`config.mk`:
```
export PLATFORM = asap7
export DESIGN_NAME = submod_arbiter_flat
export DESIGN_NICKNAME = d
export VERILOG_FILES = /design/src/rtl/submod_arbiter_if.sv /design/src/rtl/submod_arbiter.sv /design/src/flat_wrapper.sv
export SDC_FILE = /design/constraint.sdc
export NUM_CORES = 1
export LEC_CHECK = 0
export BUFFER_PORTS_ARGS = -buffer_cell BUFx2_ASAP7_75t_R
export CAP_MARGIN = 20
export CORE_ASPECT_RATIO = 1.1
export CORE_MARGIN = 1
export CORE_UTILIZATION = 45
export CORNER = WC
export DETAILED_ROUTE_END_ITERATION = 8
export PLACE_DENSITY = 0.75
export RECOVER_POWER = 25
export SYNTH_ARGS = -nofsm -noshare
export SYNTH_HDL_FRONTEND = slang
export SYNTH_SLANG_ARGS = --single-unit
```
`constraint.sdc`:
```
# times in ps, capacitances in fF
create_clock -name clk -period 528 [get_ports clk]
set_clock_uncertainty 10 [all_clocks]
set_input_delay 79.2 -clock clk [delete_from_list [all_inputs] [get_ports clk]]
set_output_delay 79.2 -clock clk [all_outputs]
set_load 1 [all_outputs]
```
`src/rtl/submod_arbiter_if.sv`:
```
`default_nettype none
// ============================================================================
// Module   : submod_arbiter_if
// Brief    : Requester-side and shared-resource-side signal bundle for submod_arbiter.
// Revision : 1.0 - initial release
// ============================================================================
interface submod_arbiter_if #(
    parameter int NUM_REQ = 4,
    parameter int DATA_W  = 8
);
    logic [NUM_REQ-1:0]        req_valid;
    logic [NUM_REQ*DATA_W-1:0] req_data;
    logic [NUM_REQ-1:0]        req_ready;
    logic [NUM_REQ-1:0]        rsp_valid;
    logic [DATA_W-1:0]         rsp_data;
    logic                      rsp_timeout;
    logic                      busy;
    logic                      sub_req;
    logic [DATA_W-1:0]         sub_data_in;
    logic [DATA_W-1:0]         sub_data_out;
    logic                      sub_valid;

    // master: the arbiter; slave: requesters plus the shared submod instance
    modport master (
        input  req_valid, req_data, sub_data_out, sub_valid,
        output req_ready, rsp_valid, rsp_data, rsp_timeout, busy, sub_req, sub_data_in
    );

    modport slave (
        output req_valid, req_data, sub_data_out, sub_valid,
        input  req_ready, rsp_valid, rsp_data, rsp_timeout, busy, sub_req, sub_data_in
    );
endinterface
`default_nettype wire

```
`src/rtl/submod_arbiter.sv`:
```
`default_nettype none
// ============================================================================
// Module   : submod_arbiter
// Brief    : Round-robin arbiter/sequencer sharing one submod between NUM_REQ
//            requesters. Optional WAIT timeout under SUBMOD_ARB_TIMEOUT_EN.
// Revision : 1.0 - initial release
// ============================================================================
module submod_arbiter #(
    parameter int NUM_REQ = 4,
    parameter int DATA_W  = 8,
    parameter int TIMEOUT = 15
) (
    input  logic             clk,
    input  logic             rst_n,
    submod_arbiter_if.master bus
);
    localparam int IDX_W = $clog2(NUM_REQ);

    typedef enum logic [1:0] {
        S_IDLE  = 2'd0,
        S_ISSUE = 2'd1,
        S_WAIT  = 2'd2,
        S_RESP  = 2'd3
    } state_t;

    generate
        if (NUM_REQ < 2 || NUM_REQ > 8 || TIMEOUT < 1 || TIMEOUT > 255) begin : g_bad_param
            $error("submod_arbiter: NUM_REQ or TIMEOUT out of range");
        end
    endgenerate

    state_t              state_q, state_d;
    logic [IDX_W-1:0]    rr_ptr_q, rr_ptr_d;
    logic [IDX_W-1:0]    winner_q, winner_d;
    logic [NUM_REQ-1:0]  req_ready_q, req_ready_d;
    logic [NUM_REQ-1:0]  rsp_valid_q, rsp_valid_d;
    logic [DATA_W-1:0]   rsp_data_q, rsp_data_d;
    logic                rsp_timeout_q, rsp_timeout_d;
    logic                busy_q, busy_d;
    logic                sub_req_q, sub_req_d;
    logic [DATA_W-1:0]   sub_data_in_q, sub_data_in_d;

    logic                any_req;
    logic [IDX_W-1:0]    pick;
    logic [DATA_W-1:0]   pick_data;
    logic                timeout_hit;
    int                  idx;

    // Scan offsets from high to low so the lowest offset from rr_ptr wins.
    always_comb begin
        any_req = 1'b0;
        pick    = '0;
        idx     = 0;
        for (int i = NUM_REQ - 1; i >= 0; i--) begin
            idx = int'(rr_ptr_q) + i;
            if (idx >= NUM_REQ) begin
                idx = idx - NUM_REQ;
            end
            if (bus.req_valid[IDX_W'(idx)]) begin
                any_req = 1'b1;
                pick    = IDX_W'(idx);
            end
        end
    end

    always_comb begin
        pick_data = '0;
        for (int j = 0; j < NUM_REQ; j++) begin
            if (pick == IDX_W'(j)) begin
                pick_data = bus.req_data[j*DATA_W +: DATA_W];
            end
        end
    end

`ifdef SUBMOD_ARB_TIMEOUT_EN
    logic [7:0] wait_cnt_q, wait_cnt_d;

    assign timeout_hit = (wait_cnt_q == 8'(TIMEOUT - 1));

    always_comb begin
        wait_cnt_d = '0;
        if (state_q == S_WAIT && !bus.sub_valid && !timeout_hit) begin
            wait_cnt_d = wait_cnt_q + 8'd1;
        end
    end

    always_ff @(posedge clk or negedge rst_n) begin
        if (!rst_n) begin
            wait_cnt_q <= '0;
        end else begin
            wait_cnt_q <= wait_cnt_d;
        end
    end
`else
    assign timeout_hit = 1'b0;
`endif

    // Outputs are computed one state ahead so every port comes straight from a flop.
    always_comb begin
        state_d       = state_q;
        rr_ptr_d      = rr_ptr_q;
        winner_d      = winner_q;
        req_ready_d   = '0;
        rsp_valid_d   = '0;
        rsp_data_d    = '0;
        rsp_timeout_d = 1'b0;
        busy_d        = busy_q;
        sub_req_d     = 1'b0;
        sub_data_in_d = sub_data_in_q;
        case (state_q)
            S_IDLE: begin
                if (any_req) begin
                    state_d            = S_ISSUE;
                    winner_d           = pick;
                    sub_data_in_d      = pick_data;
                    req_ready_d[pick]  = 1'b1;
                    sub_req_d          = 1'b1;
                    busy_d             = 1'b1;
                end
            end
            S_ISSUE: begin
                state_d  = S_WAIT;
                rr_ptr_d = (winner_q == IDX_W'(NUM_REQ - 1)) ? '0 : winner_q + 1'b1;
            end
            S_WAIT: begin
                if (bus.sub_valid) begin
                    state_d               = S_RESP;
                    rsp_valid_d[winner_q] = 1'b1;
                    rsp_data_d            = bus.sub_data_out;
                end else if (timeout_hit) begin
                    state_d               = S_RESP;
                    rsp_valid_d[winner_q] = 1'b1;
                    rsp_timeout_d         = 1'b1;
                end
            end
            S_RESP: begin
                state_d = S_IDLE;
                busy_d  = 1'b0;
            end
            default: begin
                state_d = S_IDLE;
            end
        endcase
    end

    always_ff @(posedge clk or negedge rst_n) begin
        if (!rst_n) begin
            state_q       <= S_IDLE;
            rr_ptr_q      <= '0;
            winner_q      <= '0;
            req_ready_q   <= '0;
            rsp_valid_q   <= '0;
            rsp_data_q    <= '0;
            rsp_timeout_q <= 1'b0;
            busy_q        <= 1'b0;
            sub_req_q     <= 1'b0;
            sub_data_in_q <= '0;
        end else begin
            state_q       <= state_d;
            rr_ptr_q      <= rr_ptr_d;
            winner_q      <= winner_d;
            req_ready_q   <= req_ready_d;
            rsp_valid_q   <= rsp_valid_d;
            rsp_data_q    <= rsp_data_d;
            rsp_timeout_q <= rsp_timeout_d;
            busy_q        <= busy_d;
            sub_req_q     <= sub_req_d;
            sub_data_in_q <= sub_data_in_d;
        end
    end

    assign bus.req_ready   = req_ready_q;
    assign bus.rsp_valid   = rsp_valid_q;
    assign bus.rsp_data    = rsp_data_q;
    assign bus.rsp_timeout = rsp_timeout_q;
    assign bus.busy        = busy_q;
    assign bus.sub_req     = sub_req_q;
    assign bus.sub_data_in = sub_data_in_q;

endmodule
`default_nettype wire
```
`src/flat_wrapper.sv`:
```
// flat-port wrapper written by rule: the top's interface ports become plain ports
module submod_arbiter_flat 
#(
    parameter int NUM_REQ = 4,
    parameter int DATA_W  = 8,
    parameter int TIMEOUT = 15
)
  (clk, rst_n, bus_req_valid, bus_req_data, bus_sub_data_out, bus_sub_valid, bus_req_ready, bus_rsp_valid, bus_rsp_data, bus_rsp_timeout, bus_busy, bus_sub_req, bus_sub_data_in);
  submod_arbiter_if #(.NUM_REQ(NUM_REQ), .DATA_W(DATA_W)) bus_i ();
  input  logic clk;
  input  logic rst_n;
  input wire logic [$bits(bus_i.req_valid)-1:0] bus_req_valid;
  input wire logic [$bits(bus_i.req_data)-1:0] bus_req_data;
  input wire logic [$bits(bus_i.sub_data_out)-1:0] bus_sub_data_out;
  input wire logic [$bits(bus_i.sub_valid)-1:0] bus_sub_valid;
  output wire logic [$bits(bus_i.req_ready)-1:0] bus_req_ready;
  output wire logic [$bits(bus_i.rsp_valid)-1:0] bus_rsp_valid;
  output wire logic [$bits(bus_i.rsp_data)-1:0] bus_rsp_data;
  output wire logic [$bits(bus_i.rsp_timeout)-1:0] bus_rsp_timeout;
  output wire logic [$bits(bus_i.busy)-1:0] bus_busy;
  output wire logic [$bits(bus_i.sub_req)-1:0] bus_sub_req;
  output wire logic [$bits(bus_i.sub_data_in)-1:0] bus_sub_data_in;
  assign bus_i.req_valid = bus_req_valid;
  assign bus_i.req_data = bus_req_data;
  assign bus_i.sub_data_out = bus_sub_data_out;
  assign bus_i.sub_valid = bus_sub_valid;
  assign bus_req_ready = bus_i.req_ready;
  assign bus_rsp_valid = bus_i.rsp_valid;
  assign bus_rsp_data = bus_i.rsp_data;
  assign bus_rsp_timeout = bus_i.rsp_timeout;
  assign bus_busy = bus_i.busy;
  assign bus_sub_req = bus_i.sub_req;
  assign bus_sub_data_in = bus_i.sub_data_in;
  submod_arbiter #(.NUM_REQ(NUM_REQ), .DATA_W(DATA_W), .TIMEOUT(TIMEOUT)) u_core (.clk(clk), .rst_n(rst_n), .bus(bus_i));
endmodule
```
==> flow_summary_export.csv, run 1 <==
group,metric,value,unit
status,status,"complete, no violations",
synth,ys_ff_latch,32,
synth,synth-xor-area-share,1.28,%
floorplanning,rows,28,
pwr,sequentialPowerShare,35.3,%
clock_tree,post_cts_resized,0,
synth,synth_ff_type,"DFFASRHQNx1",
cells_and_area,fin_area,33.3,µm²
cells_and_area,fillers,310,
flow_run,maxCapViolations,0,
timing,relSlewSlack,25.1,%
timing,hold_viol,0,
worst_setup_path,crit_type,"flip-flop to flip-flop",
routing,drtIter0Drc,24,
routing,drt_pre_antenna_iters,3,
grt,grt_pass1_wl,848,µm
pwr,p_int,0.000158,W
worst_setup_path,cp-start-kind,"flip-flop",
routing,m3_length,229,µm
grt,grt_pass1_vias,1934,
floorplanning,die_x,9.12,µm
cells_and_area,area_growth,32.8,%
cells_and_area,diodes,0,
timing,finalCritPeriodShare,92.3,%
hold_path,min_to,"u_core.bus.rsp_data[4]$_DFF_PN0_",
pwr,p_leak,316,nW
routing,ant_nets,0,
timing,setup_viol,0,
worst_setup_path,cp.arrival,543,ps
timing,rsz0062_at_grt,"no",
timing,layout_min_cycle_time,488,ps
synth,syn_area_per_cell,0.143,µm²
timing,finalWorstSetupSlack,40.5,ps
worst_setup_path,cp.required,584,ps
floorplanning,start_util,46.9,%
cells_and_area,drive_above_1_share,46.8,%
cells_and_area,final_common_cell,"BUFx2",
floorplanning,core,53.5,µm²
hold_path,hold_path_startpoint,"bus_sub_data_out[4]",
routing,drt-m2-wl,185,µm
placement,dp_hpwl,401,µm
worst_setup_path,cp_max_fo,17,
routing,drc,0,
hold_path,hold_path_class,"primary input to flip-flop",
worst_setup_path,worst_setup_path_end_kind,"flip-flop",
routing,wl_per_cell,1.53,µm
worst_setup_path,r2r_end,"u_core.bus.sub_data_in[5]$_DFFE_PN0P_",
floorplanning,die_y,9.83,µm
synth,synth_seq_area_share,48.3,%
clock_tree,cts_tree,"built",
grt,grt_max_degree,33,
synth,synthArstFlopShare,100,%
pwr,p_switching,0.0000915,W
pwr,irDropWorstVdd,1.93,mV
clock_tree,h-tree-depth,2,
clock_tree,cts.sinks,32,
synth,syn-instance-count,176,
clock_tree,clkTransAtPathRegs,45,ps
synth,synth-compound-area-share,28.3,%
synth,syn_area,25.1,µm²
clock_tree,cts_root_buffer,"BUFx2",
placement,portBuffers,72,
routing,drt-total-wl,511,µm
floorplanning,ios,74,
pwr,clockPowerShare,14.0,%
cells_and_area,fin_util,62.3,%
hold_path,hold_depth,2,
pwr,power,0.000250,W
worst_setup_path,r2r_start,"u_core.rr_ptr_q[1]$_DFFE_PN0P_",
clock_tree,post-cts-setup-buffers,0,
pwr,power_frac_comb,50.7,%
grt,grt-ovfl-total,0,
timing,tightest_slew,240,ps
pwr,switching_share,36.6,%
clock_tree,cts_buffer_depth,2,
routing,avgViaCountPerCell,6.12,
timing,tns,0,ps
worst_setup_path,reg2reg_depth,5,
placement,place_ws,46.9,ps
timing,fmax,2050,MHz
floorplanning,dieArea,89.7,µm²
routing,route.vias.total,2044,
timing,slew_viol_final,0,
routing,m4_length,66,µm
grt,grt_use_total,7.24,%
pwr,pwr_density_cell,7500,nW/µm²
synth,synth_comb_area_leader,"compound AO/OA/AOI/OAI gates",
placement,gp_congestion,0.526,
synth,synthAdderAreaFrac,0,%
worst_setup_path,r2r_slack,40,ps
synth,synthSimpleGateAreaFrac,11.8,%
clock_tree,cts_buffers,5,
clock_tree,insertion_delay,74,ps
cells_and_area,layout_common_cells,"BUFx2, INVx1, DFFASRHQNx1, TIEHIx1, OA211x2",
cells_and_area,nets,325,
placement,postPlaceCellArea,32.6,µm²
synth,ys_warn_count,1,
clock_tree,ctsHoldBuffers,0,
synth,synthDistinctLibCells,24,
## worst max-delay path, cell delays in order, from the launching register on
cell and delay [ps]:
DFFASRHQNx1 121, INVx1 49, AOI221x1 104, OA211x2 94
OA211x2 50, AO221x1 47
## metal layers
layer | global-route usage [%] | share of wire [%] | vias up
M7 | 0 | 0 | -
M6 | 0 | 0 | 0
M5 | 3.62 | 5.9 | 0
M4 | 3.20 | 13 | 34
M3 | 13.7 | 45 | 164
M2 | 15.3 | 36 | 1074
M1 | - | - | 772
## worst max-delay path by stage
| stage | startpoint | endpoint | slack, ps | cells after the start |
|---|---|---|---|---|
| final | u_core.rr_ptr_q[1]$_DFFE_PN0P_ | u_core.bus.sub_data_in[5]$_DFFE_PN0P_ | 40 | 5 |
| after global routing | u_core.rr_ptr_q[1]$_DFFE_PN0P_ | u_core.bus.sub_data_in[5]$_DFFE_PN0P_ | 17 | 5 |
| after CTS | u_core.rr_ptr_q[1]$_DFFE_PN0P_ | u_core.bus.sub_data_in[5]$_DFFE_PN0P_ | 43 | 5 |
| after detailed placement | u_core.rr_ptr_q[1]$_DFFE_PN0P_ | u_core.bus.sub_data_in[5]$_DFFE_PN0P_ | 47 | 5 |
| after global placement | u_core.rr_ptr_q[1]$_DFFE_PN0P_ | u_core.bus.sub_data_in[6]$_DFFE_PN0P_ | 57 | 5 |
| after floorplan | u_core.rr_ptr_q[1]$_DFFE_PN0P_ | u_core.bus.sub_data_in[0]$_DFFE_PN0P_ | 103 | 6 |
## power by group through the flow
stage	sequential [W]	combinational (W)	clock, W
3_3_place_gp	0.0000894	0.000126	0
6_report	0.0000882	0.000127	0.0000350
3_5_place_dp	0.0000897	0.000127	0
4_1_cts	0.0000882	0.000127	0.0000353
2_1_floorplan	0.0000861	0.000104	0
5_1_grt	0.0000894	0.000134	0.0000371
## flip-flops by register name, indices dropped and copies added, names as in the netlist
signal / cells
u_core.bus.busy: 1
u_core.bus.sub_req: 1
u_core.rr_ptr_q: 2
u_core.bus.req_ready: 4
u_core.bus.sub_data_in: 8
u_core.winner_q: 2
u_core.bus.rsp_valid: 4
u_core.state_q: 2
u_core.bus.rsp_data: 8
## layout make-up
cell class	instances	area, µm²	share of cell area (%)
tie cells	33	1.44	4.33
well taps	56	1.63	4.90
repair buffers	75	5.47	16.4
flip-flops and latches	32	12.1	36.4
clock buffers	7	0.714	2.14
multi-input cells	96	10.4	31.2
inverters	35	1.55	4.64
## Yosys cell counts (2+ instances only)
library cell | number | area, µm²
DFFASRHQNx1 | 32 | 12.1
AOI221x1 | 2 | 0.408
AO221x1 | 9 | 1.31
INVx1 | 34 | 1.49
NAND2x1 | 3 | 0.262
OAI21x1 | 2 | 0.233
OR3x1 | 2 | 0.175
AO21x1 | 15 | 1.31
BUFx6f | 2 | 0.292
OA211x2 | 27 | 3.15
OR2x2 | 2 | 0.175
AND2x2 | 13 | 1.14
NOR2x1 | 4 | 0.350
AND3x1 | 8 | 0.700
BUFx2 | 9 | 0.656
OA21x2 | 3 | 0.306
XOR2x2 | 2 | 0.321
## metrics by stage
stage / hold slack, ps / std cells
2_1_floorplan: 41.0 / 207
3_3_place_gp: 90.5 / 327
3_5_place_dp: 90.8 / 327
4_1_cts: 16.2 / 334
5_1_grt: 12.1 / 334
6_report: 18.2 / 334
## cell families after synthesis
group,Yosys count
other,2
AOI/OAI and AO/OA,61
buffers and inverters,46
DFF,32
xor gates and xnor gates,2
and+or+nand+nor,33
(Power assumes the default switching activity.)
==> run 2, diff against run 1 <==
--- a/config.mk
+++ b/config.mk
@@ -5,6 +5,7 @@
 export SDC_FILE = /design/constraint.sdc
 export NUM_CORES = 1
 export LEC_CHECK = 0
+export ABC_AREA = 1
 export BUFFER_PORTS_ARGS = -buffer_cell BUFx2_ASAP7_75t_R
 export CAP_MARGIN = 20
 export CORE_ASPECT_RATIO = 1.1
@@ -12,7 +13,7 @@
 export CORE_UTILIZATION = 45
 export CORNER = WC
 export DETAILED_ROUTE_END_ITERATION = 8
-export PLACE_DENSITY = 0.75
+export PLACE_DENSITY = 0.73
 export RECOVER_POWER = 25
 export SYNTH_ARGS = -nofsm -noshare
 export SYNTH_HDL_FRONTEND = slang
==> flow_summary_export.csv, run 2 <==
group,metric,value,unit
cells_and_area,diodes,0,
floorplanning,start_util,46.2,%
clock_tree,cts.sinks,32,
synth,syn-instance-count,243,
synth,synth_ff_type,"DFFASRHQNx1",
status,status,"complete, no violations",
grt,grt_use_total,6.65,%
placement,portBuffers,72,
routing,drtIter0Drc,6,
timing,slew_viol_final,0,
cells_and_area,layout_common_cells,"BUFx2, INVx1, NOR2x1, DFFASRHQNx1, TIEHIx1",
pwr,p_leak,386,nW
placement,gp_congestion,0.515,
cells_and_area,area_growth,36.6,%
cells_and_area,drive_above_1_share,35.1,%
worst_setup_path,worst_setup_path_end_kind,"flip-flop",
cells_and_area,nets,413,
clock_tree,ctsHoldBuffers,0,
clock_tree,clkTransAtPathRegs,47,ps
floorplanning,rows,31,
clock_tree,insertion_delay,75,ps
grt,grt_pass1_wl,890,µm
timing,tns,0,ps
timing,layout_min_cycle_time,507,ps
routing,wl_per_cell,1.26,µm
synth,synth.top_cell.area_share,40.6,%
flow_run,maxCapViolations,0,
floorplanning,dieArea,103,µm²
synth,synth_seq_area_share,40.6,%
floorplanning,die_x,9.77,µm
timing,finalCritPeriodShare,96.0,%
pwr,power,0.000436,W
clock_tree,cts_root_buffer,"BUFx2",
worst_setup_path,crit_type,"flip-flop to flip-flop",
synth,yosysMostFrequentCell,"INVx1",
timing,tightest_slew,212,ps
clock_tree,cts_tree,"built",
routing,route.vias.total,2162,
clock_tree,cts_buffer_depth,2,
synth,syn_area,29.9,µm²
worst_setup_path,cp.required,564,ps
worst_setup_path,cp-start-kind,"flip-flop",
floorplanning,die_y,10.5,µm
routing,avgViaCountPerCell,5.04,
synth,synthArstFlopShare,100,%
cells_and_area,final_common_cell,"BUFx2",
synth,syn_area_per_cell,0.123,µm²
grt,grt_max_degree,33,
synth,ys_ff_latch,32,
synth,synth_common_cells,"INVx1, NOR2x1, DFFASRHQNx1",
worst_setup_path,cp_max_fo,9,
pwr,pwr_density_cell,10700,nW/µm²
timing,fmax,1970,MHz
routing,ant_nets,0,
timing,relSlewSlack,33.8,%
floorplanning,core,64.6,µm²
clock_tree,h-tree-depth,2,
floorplanning,ios,74,
synth,yosysTopAreaCell,"DFFASRHQNx1",
grt,grt_pass1_vias,2046,
placement,dp_hpwl,441,µm
routing,drt_pre_antenna_iters,3,
worst_setup_path,cp.arrival,543,ps
timing,hold_viol,0,
routing,drt-total-wl,540,µm
grt,grt-ovfl-total,0,
routing,drc,0,
synth,synthTopCellsByArea,"DFFASRHQNx1, NOR2x1, INVx1, AOI21x1, NOR3x1",
synth,ys_warn_count,1,
timing,setup_viol,0,
hold_path,hold_path_class,"primary input to flip-flop",
pwr,irDropWorstVdd,2.73,mV
synth,synthDistinctLibCells,23,
clock_tree,cts_buffers,5,
run 2: cell types whose count changed in the layout (fill, tap and decap cells not counted), sizes merged, moves of 10 or more:
cell	before	now
NOR2	4	50
INV	35	70
OA211	27	0
AOI21	1	22
BUF	82	98
AO21	15	5
run 2: path summary, 6_finish.rpt:
path	from	to	slack (ps)	cells past startpoint
min reg2reg	u_core.bus.busy$_DFFE_PN0P_	u_core.bus.busy$_DFFE_PN0P_	72	1
min in group asynchronous	rst_n	u_core.bus.sub_data_in[1]$_DFFE_PN0P_	22	1
max	u_core.rr_ptr_q[0]$_DFFE_PN0P_	u_core.bus.sub_data_in[4]$_DFFE_PN0P_	21	13
max in group asynchronous	rst_n	u_core.rr_ptr_q[1]$_DFFE_PN0P_	430	1
min	bus_sub_data_out[3]	u_core.bus.rsp_data[3]$_DFF_PN0_	15	2
max reg2reg	u_core.rr_ptr_q[0]$_DFFE_PN0P_	u_core.bus.sub_data_in[4]$_DFFE_PN0P_	21	13
run 2: per-stage QoR:
stage | setup slack, ps | hold WS, ps | utilization [%] | cells | cell area [µm²]
floorplan | 9.00 | 41.0 | - | 274 | 31.2
global placement | -6.45 | 73.2 | 58.8 | 407 | 38.0
detailed placement | -12.1 | 73.8 | 58.8 | 407 | 38.0
CTS | 0.971 | 12.1 | 61.0 | 417 | 39.4
global route | -2.16 | 7.26 | 63.1 | 429 | 40.8
finish | 20.9 | 14.5 | 63.1 | 429 | 40.8
run 2: kinds of logic after synthesis:
logic type / after synthesis / share of synthesized area [%]
buffers and inverters: 75 / 12.6
other: 2 / 0.293
XOR/XNOR: 4 / 2.15
AND/OR/NAND/NOR: 93 / 30.3
flip-flops: 32 / 40.6
AO/OA/AOI/OAI: 37 / 14.0
run 2: timing repair:
| item | in CTS | in global routing |
|---|---|---|
| hold endpoints to repair | 0 | 0 |
| pin swaps | 2 | 5 |
| gates resized for setup | 2 | 5 |
| setup buffers | 2 | 11 |
| cloned | 0 | 1 |
| endpoints found under the setup margin | 8 | 9 |
run 2: layout make-up:
class	instances	area, µm²
Clock buffer	8	0.948
Tap cell	62	1.81
Tie cell	33	1.44
Sequential cell	32	12.1
Fill cell	375	23.9
Inverter	70	3.18
Multi-Input combinational cell	134	14.2
Timing Repair Buffer	90	7.09
run 2: power by group:
part	switching [W]	total, W	leakage, nW	internal (W)
Combinational	0.000170	0.000300	299	0.000129
Clock	0.0000186	0.0000436	16.5	0.0000249
Sequential	0.0000115	0.0000923	70.2	0.0000807
run 2: routing by layer:
metal / wire length, µm / GRT usage (%)
M6: 0 / 0
M3: 257 / 13.0
M2: 191 / 13.2
M5: 23 / 2.16
M4: 68 / 4.31
M7: 0 / 0
run 2: critical path, cell delays in order (launching register included):
cell and delay [ps]:
DFFASRHQNx1 108, BUFx6f 42, INVx3 19, NAND2x1 18, NAND2x1 28, INVx1 21, AOI21x1 20, OAI21x1 39
INVx2 40, OAI21x1 26, BUFx6f 37, NOR2x1 21, NOR3x1 25, AOI21x1 20
==> run 3, diff against run 2 <==
--- a/config.mk
+++ b/config.mk
@@ -13,6 +13,7 @@
 export CORE_UTILIZATION = 45
 export CORNER = WC
 export DETAILED_ROUTE_END_ITERATION = 8
+export MAX_ROUTING_LAYER = M5
 export PLACE_DENSITY = 0.73
 export RECOVER_POWER = 25
 export SYNTH_ARGS = -nofsm -noshare
==> flow_summary_export.csv, run 3 (synthesis results as in run 2) <==
group,metric,value,unit
status,status,"complete, no violations",
timing,tightest_slew,213,ps
timing,fmax,1980,MHz
floorplanning,die_x,9.77,µm
worst_setup_path,worst_setup_path_end_kind,"flip-flop",
worst_setup_path,cp.arrival,542,ps
cells_and_area,diodes,0,
timing,finalWorstSetupSlack,21.9,ps
worst_setup_path,cp-start-kind,"flip-flop",
routing,m3_length,243,µm
floorplanning,start_util,46.2,%
cells_and_area,layout_common_cells,"BUFx2, INVx1, NOR2x1, DFFASRHQNx1, TIEHIx1",
cells_and_area,nets,414,
clock_tree,cts.sinks,32,
timing,relSlewSlack,33.3,%
placement,portBuffers,72,
grt,grt_use_total,8.83,%
cells_and_area,final_common_cell,"BUFx2",
clock_tree,cts_root_buffer,"BUFx2",
clock_tree,h-tree-depth,2,
placement,dp_hpwl,437,µm
cells_and_area,fin_util,62.9,%
clock_tree,cts_tree,"built",
routing,drt-m2-wl,213,µm
placement,postPlaceCellArea,38.1,µm²
floorplanning,ios,74,
cells_and_area,area_growth,36.1,%
grt,grt_pass1_vias,2099,
hold_path,hold_path_class,"primary input to flip-flop",
pwr,pwr_density_cell,10500,nW/µm²
timing,layout_min_cycle_time,506,ps
floorplanning,die_y,10.5,µm
worst_setup_path,cp.required,564,ps
clock_tree,cts_buffer_depth,2,
timing,whs,15.5,ps
worst_setup_path,r2r_slack,22,ps
cells_and_area,fin_area,40.6,µm²
timing,slew_viol_final,0,
routing,drtIter0Drc,14,
placement,gp_congestion,0.558,
floorplanning,dieArea,103,µm²
timing,setup_viol,0,
routing,drt-total-wl,532,µm
routing,m4_length,48,µm
clock_tree,insertion_delay,74,ps
timing,tns,0,ps
cells_and_area,drive_above_1_share,34.8,%
timing,hold_viol,0,
floorplanning,rows,31,
flow_run,maxCapViolations,0,
placement,place_ws,-15.4,ps
worst_setup_path,cp_max_fo,12,
floorplanning,core,64.6,µm²
pwr,irDropWorstVdd,2.83,mV
routing,drc,0,
worst_setup_path,crit_type,"flip-flop to flip-flop",
routing,avgViaCountPerCell,4.98,
grt,grt-ovfl-total,0,
routing,wl_per_cell,1.24,µm
timing,finalCritPeriodShare,95.9,%
routing,ant_nets,0,
clock_tree,clkTransAtPathRegs,46,ps
pwr,p_leak,381,nW
routing,route.vias.total,2140,
grt,grt_max_degree,33,
clock_tree,cts_buffers,5,
routing,drt_pre_antenna_iters,2,
grt,grt_pass1_wl,903,µm
==> run 3: per-layer routing <==
metal  up-vias  track usage, %  part of all wire (%)
M7           -               -                     0
M6           0               -                     0
M5           0            2.65                   5.1
M4          31            3.22                   9.0
M3         111            12.5                    46
M2        1077            15.0                    40
M1         921               -                     -
==> run 3: where the power goes <==
| group | total (W) | switching, W | internal (W) |
|---|---|---|---|
| clock network | 0.0000433 | 0.0000184 | 0.0000249 |
| registers | 0.0000932 | 0.0000123 | 0.0000808 |
| logic | 0.000291 | 0.000167 | 0.000124 |
==> run 3: layout make-up <==
class	instances	area, µm²
fill	370	24.0
multi-input combinational	134	14.2
sequential	32	12.1
timing repair buffer	91	6.98
inverter	70	3.13
tap	62	1.81
tie	33	1.44
clock buffer	8	0.948
==> run 3: stage by stage <==
| step | instances | power [W] |
|---|---|---|
| floorplan | 274 | 0.000311 |
| global placement | 408 | 0.000352 |
| detailed placement | 408 | 0.000355 |
| CTS | 418 | 0.000405 |
| global route | 430 | 0.000450 |
| finish | 430 | 0.000427 |
==> run 3: worst max-delay path: stages, from the launching register on <==
cell and delay, ps:
DFFASRHQNx1 100, BUFx6f 43, INVx2 26, NAND2x1 19, AOI21x1 29, NOR2x1 31, OAI21x1 36, NAND2x2 28
INVx2 23, OAI21x1 20, BUFx3 44, NOR2x1 22, NOR3x1 25, AOI21x1 19
==> run 3: path summary, 6_finish.rpt <==
check	startpoint	endpoint	cells after the start
worst max-delay path	u_core.rr_ptr_q[0]$_DFFE_PN0P_	u_core.bus.sub_data_in[7]$_DFFE_PN0P_	13
worst min-delay path	bus_sub_data_out[2]	u_core.bus.rsp_data[2]$_DFF_PN0_	2
worst max register to register	u_core.rr_ptr_q[0]$_DFFE_PN0P_	u_core.bus.sub_data_in[7]$_DFFE_PN0P_	13
worst min register to register	u_core.bus.busy$_DFFE_PN0P_	u_core.bus.busy$_DFFE_PN0P_	1
max in group asynchronous	rst_n	u_core.bus.rsp_valid[2]$_DFF_PN0_	1
min in group asynchronous	rst_n	u_core.bus.sub_data_in[7]$_DFFE_PN0P_	1
==> run 3: timing repair <==
action | 4_1_cts | 5_1_grt
endpoints found under the setup margin | 8 | 8
pin swaps | 1 | 5
cloned | 0 | 0
hold buffers | 0 | 0
setup buffers | 2 | 12
resized for setup | 0 | 3
